This design was run with modified .lib files in place of the original ASAP7 PDK's. Gate delays, capacitances and power were changed (see the excerpt below), so these are not the results of the original ASAP7. The PDK's .lef, .gds and wire RC files are unchanged.

--- src/rtl/ahb_slave_resp_mux.sv ---
// AHB-Lite data-phase response multiplexer with built-in default slave.
// Registers the address-phase slave select and steers HRDATA/HREADY/HRESP back to the master.
module ahb_slave_resp_mux #(
  parameter int NSLV = 4,
  parameter int DW   = 32
) (
  input  logic                 HCLK,
  input  logic                 HRESET,
  input  logic [NSLV-1:0]      HSEL_in,
  input  logic                 HSEL_DEF,
  input  logic [1:0]           HTRANS,
  input  logic [NSLV*DW-1:0]   HRDATA_S,
  input  logic [NSLV-1:0]      HREADYOUT_S,
  input  logic [NSLV-1:0]      HRESP_S,
  output logic [DW-1:0]        HRDATA,
  output logic                 HREADY,
  output logic                 HRESP,
  output logic [NSLV-1:0]      DSEL,
  output logic                 SEL_ERR
);

  typedef enum logic [1:0] {ST_IDLE, ST_ERR1, ST_ERR2} state_t;

  state_t          state_q, state_d;
  logic [NSLV-1:0] dsel_q, dsel_d;
  logic            sel_err_q, sel_err_d;

  logic [NSLV-1:0] sel_onehot;
  logic            sel_multi, sel_conflict, def_req, capture;
  logic [DW-1:0]   mux_data;
  logic            mux_rdy, mux_resp;

  // Isolate the lowest set bit so a multi-hot select still picks exactly one slave.
  assign sel_onehot   = HSEL_in & (~HSEL_in + NSLV'(1));
  assign sel_multi    = |(HSEL_in & ~sel_onehot);
  assign sel_conflict = HSEL_DEF & (|HSEL_in);
  // A real slave select always overrides the default slave.
  assign def_req      = HSEL_DEF & (HTRANS inside {2'b10, 2'b11}) & ~(|HSEL_in);
  assign capture      = HREADY;

  always_ff @(posedge HCLK or posedge HRESET) begin
    if (HRESET) begin
      state_q   <= ST_IDLE;
      dsel_q    <= '0;
      sel_err_q <= 1'b0;
    end else begin
      state_q   <= state_d;
      dsel_q    <= dsel_d;
      sel_err_q <= sel_err_d;
    end
  end

  always_comb begin
    state_d   = state_q;
    dsel_d    = capture ? sel_onehot : dsel_q;
    sel_err_d = sel_err_q | (capture & (sel_multi | sel_conflict));
    case (state_q)
      ST_IDLE: if (capture && def_req) state_d = ST_ERR1;
      ST_ERR1: state_d = ST_ERR2;
      // ERR2 drives HREADY high, so it doubles as the next address-phase capture.
      ST_ERR2: state_d = (capture && def_req) ? ST_ERR1 : ST_IDLE;
      default: state_d = ST_IDLE;
    endcase
  end

  always_comb begin
    mux_data = '0;
    mux_rdy  = 1'b0;
    mux_resp = 1'b0;
    for (int i = 0; i < NSLV; i++) begin
      if (dsel_q[i]) begin
        mux_data = HRDATA_S[i*DW +: DW];
        mux_rdy  = HREADYOUT_S[i];
        mux_resp = HRESP_S[i];
      end
    end
  end

  always_comb begin
    HRDATA = '0;
    HREADY = 1'b1;
    HRESP  = 1'b0;
    case (state_q)
      ST_ERR1: begin
        HREADY = 1'b0;
        HRESP  = 1'b1;
      end
      ST_ERR2: begin
        HREADY = 1'b1;
        HRESP  = 1'b1;
      end
      default: begin
        if (|dsel_q) begin
          HRDATA = mux_data;
          HREADY = mux_rdy;
          HRESP  = mux_resp;
        end
      end
    endcase
  end

  assign DSEL    = dsel_q;
  assign SEL_ERR = sel_err_q;

endmodule

--- config.mk ---
export PLATFORM = asap7
export DESIGN_NAME = ahb_slave_resp_mux
export DESIGN_NICKNAME = d
export VERILOG_FILES = /design/src/rtl/ahb_slave_resp_mux.sv
export SDC_FILE = /design/constraint.sdc
export NUM_CORES = 1
export LEC_CHECK = 0
export ABC_AREA = 1
export BUFFER_PORTS_ARGS = -buffer_cell BUFx2_ASAP7_75t_R
export CORE_MARGIN = 1.5
export CORE_UTILIZATION = 41
export CORNER = TC
export CTS_CLUSTER_DIAMETER = 8
export DETAILED_ROUTE_END_ITERATION = 10
export HOLD_SLACK_MARGIN = 15.0
export PLACE_DENSITY = 0.91
export SLEW_MARGIN = 10
export SYNTH_ARGS = -nofsm -noshare
export SYNTH_HDL_FRONTEND = slang
export SYNTH_SLANG_ARGS = --single-unit
export TC_NLDM_LIB_FILES = /design/modified/asap7sc7p5t_AO_RVT_TT_nldm_211120.lib /design/modified/asap7sc7p5t_INVBUF_RVT_TT_nldm_220122.lib /design/modified/asap7sc7p5t_OA_RVT_TT_nldm_211120.lib /design/modified/asap7sc7p5t_SIMPLE_RVT_TT_nldm_211120.lib /design/modified/asap7sc7p5t_SEQ_RVT_TT_nldm_220123.lib
--- constraint.sdc ---
# times in ps, capacitances in fF
create_clock -name HCLK -period 170 [get_ports HCLK]
set_input_delay 25.5 -clock HCLK [delete_from_list [all_inputs] [get_ports HCLK]]
set_output_delay 25.5 -clock HCLK [all_outputs]
set_load 1 [all_outputs]
--- asap7_excerpts/config.mk ---
# Excerpt of asap7/config.mk
# The design's config.mk overrides what is set with ?=.
export DONT_USE_CELLS          = *x1p*_ASAP7* *xp*_ASAP7*
export DONT_USE_CELLS          += SDF* ICG*
export MIN_ROUTING_LAYER       ?= M2
export MIN_CLK_ROUTING_LAYER   ?= M4
export MAX_ROUTING_LAYER       ?= M7
--- asap7_excerpts/tech.lef ---
# Excerpt of asap7/lef/asap7_tech_1x_201209.lef
LAYER M2
  TYPE ROUTING ;
  DIRECTION HORIZONTAL ;
  WIDTH 0.018 ;
  PITCH 0.045 0.036 ;
END M2
LAYER M3
  TYPE ROUTING ;
  DIRECTION VERTICAL ;
  PITCH 0.036 ;
  WIDTH 0.018 ;
END M3
LAYER M4
  TYPE ROUTING ;
  DIRECTION HORIZONTAL ;
  PITCH 0.048 ;
  WIDTH 0.024 ;
END M4
LAYER M5
  TYPE ROUTING ;
  DIRECTION VERTICAL ;
  PITCH 0.048 ;
  WIDTH 0.024 ;
END M5
LAYER M6
  TYPE ROUTING ;
  DIRECTION HORIZONTAL ;
  PITCH 0.064 ;
  WIDTH 0.032 ;
END M6
LAYER M7
  TYPE ROUTING ;
  DIRECTION VERTICAL ;
  PITCH 0.064 ;
  WIDTH 0.032 ;
  TYPE ROUTING ;
  DIRECTION VERTICAL ;
END M7
# Excerpt of asap7/lef/asap7sc7p5t_28_R_1x_220121a.lef
SITE asap7sc7p5t
  CLASS CORE ;
  SIZE 0.054 BY 0.270 ;
END asap7sc7p5t
--- asap7_excerpts/setRC.tcl ---
# Excerpt of asap7/setRC.tcl
# kohm/um and fF/um, for estimates until the routed wires are extracted.
set_layer_rc -layer M2 -resistance 4.62311E-02 -capacitance 1.84542E-01
set_layer_rc -layer M3 -resistance 3.63251E-02 -capacitance 1.53955E-01
set_layer_rc -layer M4 -resistance 2.03083E-02 -capacitance 1.89434E-01
set_layer_rc -layer M5 -resistance 1.93005E-02 -capacitance 1.71593E-01
set_layer_rc -layer M6 -resistance 1.18619E-02 -capacitance 1.76146E-01
set_layer_rc -layer M7 -resistance 1.25311E-02 -capacitance 1.47030E-01
set_wire_rc -signal -resistance 3.23151E-02 -capacitance 1.73323E-01
set_wire_rc -clock -resistance 5.13971E-02 -capacitance 1.44549E-01
--- asap7_excerpts/modified/cells.lib ---
/* Modified .lib (not the original ASAP7 values) */
/* Excerpt of the modified library that the flow read. It holds, for a selection of cell families,
   the type with the most total area after synthesis. Some cells of the worst setup path after
   synthesis are included. Some of that path's arcs have their delay table, with only the index
   points near the path's slews and loads. Where several tables fit an arc's edges, the slowest sets
   its delay; tables that set no delay on this path are left out. Further tables are examples, with
   their first few index points only. Units and nominal conditions, the same in each file, are given
   once. Other cells, attributes and tables are omitted. */
/* /design/modified/asap7sc7p5t_AO_RVT_TT_nldm_211120.lib (modified) */
library (asap7sc7p5t_AO_RVT_TT_nldm_211120) {
  delay_model : table_lookup;
  capacitive_load_unit (1,ff);
  leakage_power_unit : "1pW";
  time_unit : "1ps";
  voltage_unit : "1V";
  input_threshold_pct_fall : 50;
  input_threshold_pct_rise : 50;
  nom_voltage : 0.7;
  output_threshold_pct_fall : 50;
  output_threshold_pct_rise : 50;
  slew_lower_threshold_pct_fall : 10;
  slew_lower_threshold_pct_rise : 10;
  slew_upper_threshold_pct_fall : 90;
  slew_upper_threshold_pct_rise : 90;
  lu_table_template (delay_template_7x7_x1) {
    variable_1 : input_net_transition;
    variable_2 : total_output_net_capacitance;
  }
  power_lut_template (power_template_7x7_x1) {
    variable_1 : input_transition_time;
    variable_2 : total_output_net_capacitance;
  }
  cell (AOI22x1_ASAP7_75t_R) {
    area : 0.1458;
    leakage_power () {
      value : 252.169;
    }
    pin (Y) {
      direction : output;
      function : "(!A1 * !B1) + (!A1 * !B2) + (!A2 * !B1) + (!A2 * !B2)";
      max_capacitance : 46.08;
      timing () {
        related_pin : "B1";
        timing_sense : negative_unate;
        timing_type : combinational;
        when : "(!A1 * A2 * B2)";
        cell_rise (delay_template_7x7_x1) {
          index_1 ("10, 20, 40");
          index_2 ("0.72, 1.44");
          values ( \
            "10.3343, 12.4372", \
            "12.2932, 14.4473", \
            "15.3754, 17.8672" \
          );
        }
      }
      internal_power () {
        related_pin : "B2";
        when : "(!A1 * !A2 * B1)";
        rise_power (power_template_7x7_x1) {
          index_1 ("5, 10");
          index_2 ("0.72, 1.44, 2.88");
          values ( \
            "0.30042, 0.303254, 0.305798", \
            "0.294639, 0.298147, 0.301837" \
          );
        }
      }
    }
    pin (A1) {
      direction : input;
      capacitance : 1.22123;
    }
    pin (A2) {
      direction : input;
      capacitance : 1.37424;
    }
    pin (B1) {
      direction : input;
      capacitance : 1.1143;
    }
    pin (B2) {
      direction : input;
      capacitance : 1.27834;
    }
  }
}
/* /design/modified/asap7sc7p5t_INVBUF_RVT_TT_nldm_220122.lib (modified) */
library (asap7sc7p5t_INVBUF_RVT_TT_nldm_211120) {
  lu_table_template (delay_template_7x7_x1) {
    variable_1 : input_net_transition;
    variable_2 : total_output_net_capacitance;
  }
  cell (BUFx6f_ASAP7_75t_R) {
    area : 0.1458;
    leakage_power () {
      value : 597.537;
    }
    pin (Y) {
      direction : output;
      function : "A";
      max_capacitance : 184.32;
      timing () {
        related_pin : "A";
        timing_sense : positive_unate;
        timing_type : combinational;
        cell_fall (delay_template_7x7_x1) {
          index_1 ("5, 10, 20");
          index_2 ("5.76, 11.52");
          values ( \
            "16.837, 20.3336", \
            "18.5407, 22.0443", \
            "21.8354, 25.3394" \
          );
        }
      }
    }
    pin (A) {
      direction : input;
      capacitance : 1.14273;
    }
  }
  cell (INVx1_ASAP7_75t_R) {
    area : 0.04374;
    leakage_power () {
      value : 65.4833;
    }
    pin (Y) {
      direction : output;
      function : "!A";
      max_capacitance : 46.08;
    }
    pin (A) {
      direction : input;
      capacitance : 0.638526;
    }
  }
  cell (INVx3_ASAP7_75t_R) {
    area : 0.0729;
    pin (Y) {
      direction : output;
      function : "!A";
      max_capacitance : 92.16;
      timing () {
        related_pin : "A";
        timing_sense : negative_unate;
        timing_type : combinational;
        cell_rise (delay_template_7x7_x1) {
          index_1 ("40, 80, 160");
          index_2 ("5.76, 11.52, 23.04");
          values ( \
            "15.5469, 21.6418, 31.913", \
            "21.1116, 29.5782, 41.9821", \
            "28.8104, 40.5128, 57.834" \
          );
        }
      }
    }
    pin (A) {
      direction : input;
      capacitance : 1.81987;
    }
  }
}
/* /design/modified/asap7sc7p5t_OA_RVT_TT_nldm_211120.lib (modified) */
library (asap7sc7p5t_OA_RVT_TT_nldm_211120) {
  lu_table_template (delay_template_7x7_x1) {
    variable_1 : input_net_transition;
    variable_2 : total_output_net_capacitance;
  }
  power_lut_template (power_template_7x7_x1) {
    variable_1 : input_transition_time;
    variable_2 : total_output_net_capacitance;
  }
  cell (OAI21x1_ASAP7_75t_R) {
    area : 0.11664;
    leakage_power () {
      value : 156.895;
    }
    pin (Y) {
      direction : output;
      function : "(!A1 * !A2) + (!B)";
      max_capacitance : 46.08;
      timing () {
        related_pin : "A2";
        timing_sense : negative_unate;
        timing_type : combinational;
        cell_fall (delay_template_7x7_x1) {
          index_1 ("10, 20");
          index_2 ("0.72, 1.44, 2.88");
          values ( \
            "8.50985, 10.4698, 14.3305", \
            "10.3408, 12.5532, 16.6027" \
          );
        }
      }
      internal_power () {
        related_pin : "B";
        when : "(!A1 * A2)";
        rise_power (power_template_7x7_x1) {
          index_1 ("5, 10");
          index_2 ("0.72, 1.44");
          values ( \
            "0.295814, 0.298991", \
            "0.287197, 0.292952" \
          );
        }
      }
    }
    pin (A1) {
      direction : input;
      capacitance : 0.8343;
    }
    pin (A2) {
      direction : input;
      capacitance : 0.714373;
    }
    pin (B) {
      direction : input;
      capacitance : 0.938018;
    }
  }
}
/* /design/modified/asap7sc7p5t_SIMPLE_RVT_TT_nldm_211120.lib (modified) */
library (asap7sc7p5t_SIMPLE_RVT_TT_nldm_211120) {
  lu_table_template (delay_template_7x7_x1) {
    variable_1 : input_net_transition;
    variable_2 : total_output_net_capacitance;
  }
  power_lut_template (power_template_7x7_x1) {
    variable_1 : input_transition_time;
    variable_2 : total_output_net_capacitance;
  }
  cell (AND3x1_ASAP7_75t_R) {
    area : 0.08748;
    leakage_power () {
      value : 130.988;
    }
    pin (Y) {
      direction : output;
      function : "(A * B * C)";
      max_capacitance : 46.08;
      timing () {
        related_pin : "A";
        timing_sense : positive_unate;
        timing_type : combinational;
        cell_rise (delay_template_7x7_x1) {
          index_1 ("5, 10");
          index_2 ("0.72, 1.44, 2.88");
          values ( \
            "12.9229, 15.1545, 18.971", \
            "13.6874, 15.9469, 19.7196" \
          );
        }
      }
    }
    pin (A) {
      direction : input;
      capacitance : 0.548472;
    }
    pin (B) {
      direction : input;
      capacitance : 0.514304;
    }
    pin (C) {
      direction : input;
      capacitance : 0.51363;
    }
  }
  cell (NAND2x1_ASAP7_75t_R) {
    area : 0.08748;
    leakage_power () {
      value : 171.523;
    }
    pin (Y) {
      direction : output;
      function : "(!A) + (!B)";
      max_capacitance : 46.08;
      timing () {
        related_pin : "A";
        timing_sense : negative_unate;
        timing_type : combinational;
        cell_rise (delay_template_7x7_x1) {
          index_1 ("5, 10, 20");
          index_2 ("0.72, 1.44, 2.88");
          values ( \
            "8.09414, 10.4062, 14.9158", \
            "9.43215, 11.8201, 16.3146", \
            "12.2855, 14.6285, 19.1787" \
          );
        }
      }
    }
    pin (A) {
      direction : input;
      capacitance : 0.901067;
    }
    pin (B) {
      direction : input;
      capacitance : 0.901201;
    }
  }
  cell (NOR2x1_ASAP7_75t_R) {
    area : 0.08748;
    pin (Y) {
      direction : output;
      function : "(!A * !B)";
      max_capacitance : 46.08;
      timing () {
        related_pin : "B";
        timing_sense : negative_unate;
        timing_type : combinational;
        cell_rise (delay_template_7x7_x1) {
          index_1 ("5, 10, 20");
          index_2 ("0.72, 1.44, 2.88");
          values ( \
            "4.60316, 6.25122, 9.44591", \
            "5.43953, 7.12846, 10.2885", \
            "6.87562, 8.86211, 12.1089" \
          );
        }
      }
    }
    pin (A) {
      direction : input;
      capacitance : 0.921251;
    }
    pin (B) {
      direction : input;
      capacitance : 0.935806;
    }
  }
  cell (NOR2x2_ASAP7_75t_R) {
    area : 0.1458;
    leakage_power () {
      value : 300.351;
    }
    pin (Y) {
      direction : output;
      function : "(!A * !B)";
      max_capacitance : 92.16;
      internal_power () {
        related_pin : "B";
        rise_power (power_template_7x7_x1) {
          index_1 ("5, 10, 20");
          index_2 ("1.44, 2.88");
          values ( \
            "0.427957, 0.433641", \
            "0.417763, 0.427803", \
            "0.40655, 0.414282" \
          );
        }
      }
    }
    pin (A) {
      direction : input;
      capacitance : 1.77633;
    }
    pin (B) {
      direction : input;
      capacitance : 1.88676;
    }
  }
  cell (OR2x2_ASAP7_75t_R) {
    area : 0.08748;
    leakage_power () {
      value : 169.71;
    }
    pin (Y) {
      direction : output;
      function : "(A) + (B)";
      max_capacitance : 92.16;
      timing () {
        related_pin : "A";
        timing_sense : positive_unate;
        timing_type : combinational;
        cell_rise (delay_template_7x7_x1) {
          index_1 ("5, 10");
          index_2 ("1.44, 2.88");
          values ( \
            "11.2141, 13.2589", \
            "12.2833, 14.3378" \
          );
        }
      }
    }
    pin (A) {
      direction : input;
      capacitance : 0.390172;
    }
    pin (B) {
      direction : input;
      capacitance : 0.400988;
    }
  }
  cell (TIEHIx1_ASAP7_75t_R) {
    area : 0.04374;
    leakage_power () {
      value : 1.50815;
    }
    pin (H) {
      direction : output;
      function : "1";
    }
  }
}
/* /design/modified/asap7sc7p5t_SEQ_RVT_TT_nldm_220123.lib (modified) */
library (asap7sc7p5t_SEQ_RVT_TT_nldm_220123) {
  lu_table_template (delay_template_7x7) {
    variable_1 : input_net_transition;
    variable_2 : total_output_net_capacitance;
  }
  cell (DFFASRHQNx1_ASAP7_75t_R) {
    area : 0.37908;
    leakage_power () {
      value : 406.863;
    }
    pin (QN) {
      direction : output;
      function : "IQN";
      max_capacitance : 46.08;
      timing () {
        related_pin : "CLK";
        timing_sense : non_unate;
        timing_type : rising_edge;
        cell_fall (delay_template_7x7) {
          index_1 ("5, 10");
          index_2 ("1.44, 2.88, 5.76");
          values ( \
            "57.5517, 66.5439, 79.8388", \
            "59.2593, 68.2559, 81.5508" \
          );
        }
      }
    }
    pin (CLK) {
      direction : input;
      capacitance : 0.435125;
    }
    pin (D) {
      direction : input;
      capacitance : 0.527978;
    }
    pin (RESETN) {
      direction : input;
      capacitance : 0.695403;
    }
    pin (SETN) {
      direction : input;
      capacitance : 1.01468;
    }
    ff (IQN,IQNN) {
      clear : "!SETN";
      clocked_on : "CLK";
      next_state : "!D";
      preset : "!RESETN";
    }
  }
}
(results with the modified .lib)
-- Cells and area after synthesis, for the excerpt's cell types
- instances and area (cell ; count ; total area (um^2)):
    OAI21x1 ; 67 ; 7.815
    NOR2x2 ; 34 ; 4.957
    AOI22x1 ; 33 ; 4.811
    NOR2x1 ; 50 ; 4.374
    NAND2x1 ; 35 ; 3.062
    DFFASRHQNx1 ; 7 ; 2.654
    BUFx6f ; 9 ; 1.312
    INVx1 ; 14 ; 0.612
    AND3x1 ; 2 ; 0.175
    INVx3 ; 2 ; 0.146
    OR2x2 ; 1 ; 0.087
    TIEHIx1 ; 1 ; 0.044
    other types (14) ; 35 ; 4.564
    all cells ; 290 ; 34.613

-- Worst setup path after synthesis, arc by arc
OpenSTA, ideal clock, no wires.
- path type: register to output
- clock arrival at the launching flip-flop: 0.0 ps
- arc by arc (cell ; timing arc ; edges ; slew at the input (ps) ; load (fF) ; arc delay (ps)):
    DFFASRHQNx1 ; CLK -> QN ; rise -> fall ; 0.0 ; 3.66 ; 68.4
    INVx3 ; A -> Y ; fall -> rise ; 42.7 ; 10.13 ; 20.7
    NOR2x2 ; B -> Y ; rise -> fall ; 25.7 ; 6.77 ; 13.2
    BUFx6f ; A -> Y ; fall -> fall ; 19.4 ; 11.13 ; 24.9
    AOI22x1 ; B1 -> Y ; fall -> rise ; 16.2 ; 0.71 ; 11.5
    OAI21x1 ; A2 -> Y ; rise -> fall ; 14.4 ; 0.93 ; 9.9
    NOR2x1 ; B -> Y ; fall -> rise ; 12.1 ; 1.89 ; 8.5
    NOR2x2 ; B -> Y ; rise -> fall ; 13.3 ; 1.00 ; 5.2
- arrival time: 162.3 ps
- required time: 144.5 ps
- slack: -17.8 ps

(results with the modified .lib)
==> summary.md <==
| Metric | Value |
|---|---|
| WHS | 18.0 ps |
| Area Overhead vs Synth | 61.9% |
| Yosys warns | 1 |
| Synth Cell Area | 34.6 um^2 |
| Most common cell on crit path | NOR2x2 |
| DIE WIDTH | 12.2 um |
| Die Area | 149 um^2 |
| Synthesized area per cell | 0.119 um^2 |
| GRT Residual Overflow | 0 |
| DP HPWL | 998 um |
| Clk slew on worst S/H paths | 14 ps |
| Netlist cell types | 26 |
| Vias in the first global route | 3649 |
| Fill cells | 386 |
| Starting Density | 42.6% |
| 1st-iter DRT viols | 32 |
| Multi-input gate area | 27.7 um^2 |
| Largest net degree at the start of global routing | 21 |
| Setup ws final | -63.5 ps |
| Inserted Diodes | 0 |
| PD cells | 36900 nW/um^2 |
| M2 GRT Util | 17.7% |
| Vias per cell | 6.34 |
| Slew @ Worst Pin | 51.4 ps |
| Fin area | 56.0 um^2 |
| Layout Nets | 649 |
| Setup Crit Path Kind | reg -> out |
| Hold path cells | 5 |
| Placement Cell Area | 50.7 um^2 |
| Crit. End Element | primary output |
| Slew headroom | 83.9% |
| Outcome | finished, violations left |
| Crit Path Max Fanout | 10 |
| Synth area leader | OAI21x1 |
| WP buf/inv | 3 |
| IO Port Bufs | 182 |
| Hold Fails Final Rpt | 0 |
| Antenna viol nets, final | 0 |
| Max_cap viols | 0 |
| Core Area | 81.3 um^2 |
| Synth Flop Type | DFFASRHQNx1 |
| Most frequent cells in the layout | 155 x BUFx2, 67 x OAI21x1, 50 x NOR2x1, 50 x BUFx6f, 35 x NAND2x1 |
| TritonCTS buffer count | 3 |
| CTS tree | done |
| Setup TNS Final | -2383 ps |
| Place WS | -27.1 ps |
| Gpl congestion | 0.523 |
| Fin. max-slew vios | 0 |
| Slowest cell on crit path | DFFASRHQNx1 |
| Async SR Flop Fraction | 100% |
| Most common cell after layout, fill and taps aside | BUFx2 |
| # setup viols final | 44 |
| GR Layer Usage M3 | 18.9% |
| Root Buffer | BUFx2 |
| Worst Reg-to-Reg Cells | 13 |
| H-Tree Depth | 1 |
| Die Ht | 12.2 um |
| RSZ-0062 raised after global routing | yes |
| Synth top area cells | OAI21x1 23%, NOR2x2 14%, AOI22x1 14%, NOR2x1 13%, NAND2x1 8.8% |
| Min-Delay Endpoint | DSEL[3] |
| Routed WL | 1210 um |
| Final min period | 233 ps |
| Worst r2r dst | DSEL[3] |
| Violations in the final reports | setup timing |
| Arrival time worst endpoint | 208 ps |
| Critical path depth | 8 |
| R2R setup slack | -49 ps |
| Leak | 79.0 nW |
| M4 Usage GRT | 3.54% |
| Average wire per standard cell | 2.13 um |
| Layout cell share with drive strength beyond 1 | 55.5% |
| Peak VDD IR | 0.0100 V |
| Sequential Area | 2.65 um^2 |
| CTS Sinks | 7 |
| IO Pins | 184 |
| Clock Path Buffers | 2 |
| Clock Skew | 2.04 ps |
| DRC Markers | 0 |
| Max incr delay on CP | 68 ps |
| Sequential area share after synthesis | 7.67% |
| Fin crit share | 137% |
| Delay-heaviest family, CP | flip-flops |
| Startpoint Class | flop |
| Fmax achieved | 4280 MHz |
| Worst Path Required | 145 ps |
| Seq cells post-synth | 7 |
| Worst path cell trace | INVx3 > NOR2x2 > BUFx12f > AOI22x1 > OAI21x1 > NOR2x1 > NOR2x2 > BUFx2 |
| Worst Min Path Start | HSEL_in[3] |
| Cell count after synthesis | 290 |
| Synth top area share | 22.6% |
| FF-to-FF Start | DSEL[1] |
| Skew-Pair Late Insertion Delay | 34 ps |
| Hold WC Path Type | in -> reg |
| Site row count | 33 |
| First-pass GRT wire length | 1820 um |
| Vias | 3609 |
| GRT Max-Usage Layer | M3 |
| Detailed Routing Iterations Pass 1 | 2 |
| All-layer global routing usage | 9.39% |
-- worst max path at each step --
| stage | slack [ps] | start | end |
|---|---|---|---|
| final | -63 | DSEL[1] | HRDATA[22] |
| after detailed placement | -27 | state_q[0] | HRDATA[16] |
| after floorplan | -18 | DSEL[1] | HRDATA[10] |
| after global routing | -72 | DSEL[1] | HRDATA[22] |
| after CTS | -62 | DSEL[1] | HRDATA[10] |
| after global placement | -25 | state_q[0] | HRDATA[11] |
-- sequential cells by signal, summed over array words and instances, names as in the netlist --
register	cells
SEL_ERR	1
DSEL	4
state_q	2
-- cell usage after synthesis, types with 3 or more instances --
cell / number
OAI21x1: 67
INVx1: 14
BUFx12f: 4
AOI22x1: 33
NOR2x2: 34
BUFx2: 5
NOR2x1: 50
DFFASRHQNx1: 7
NOR3x1: 8
BUFx6f: 9
INVx2: 3
BUFx4f: 3
NAND2x1: 35
-- stage by stage --
stage | util (%) | std cells | total power [W]
final | 68.9 | 569 | 0.00207
after global routing | 68.9 | 569 | 0.00216
after CTS | 68.0 | 568 | 0.00200
after detailed placement | 62.3 | 552 | 0.00163
after global placement | 62.3 | 552 | 0.00161
after floorplan | - | 296 | 0.00118
-- tightest hold or removal path, cell delays in order --
cell and delay [ps]:
BUFx2 15, NAND2x1 10, NOR3x1 7, NOR2x1 4, INVx1 4
-- what timing repair did --
item | 4_1_cts | 5_1_grt
hold buffers | 5 | 0
gates cloned | 2 | 0
resized for setup | 75 | 17
endpoints found under the hold margin | 9 | 0
pin swaps | 26 | 11
setup buffers | 6 | 1
endpoints found under the setup margin | 44 | 44
-- cells by family (layout without fill, tap and decap cells) --
family                 count (synthesis)  after routing  share of synthesized area [%]
DFF                                    7              7                           7.67
other                                  1              7                          0.126
and+or+nand+nor                      133            133                           41.2
AOI/OAI and AO/OA                    105            105                           38.2
buffers and inverters                 44            251                           12.8
-- power breakdown --
part / internal [W] / switching (W) / leakage, nW
logic: 0.000999 / 0.000957 / 77.0
registers: 0.0000636 / 0.0000101 / 1.62
clock network: 0.0000227 / 0.0000176 / 0.398
total: 0.00109 / 0.000985 / 79.0
-- metal layers --
metal	part of all wire, %	routed length (um)
M2	31	373
M3	45	551
M4	12	140
M5	12	146
M6	0	0
M7	0	0
-- area by class of cell --
class	instances	share of cell area, %
multi-input cells	238	49.5
tie cells	7	0.546
well taps	66	3.43
repair buffers	228	39.6
flip-flops and latches	7	4.73
clock buffers	4	0.520
inverters	19	1.74
(Power assumes the default switching activity.)
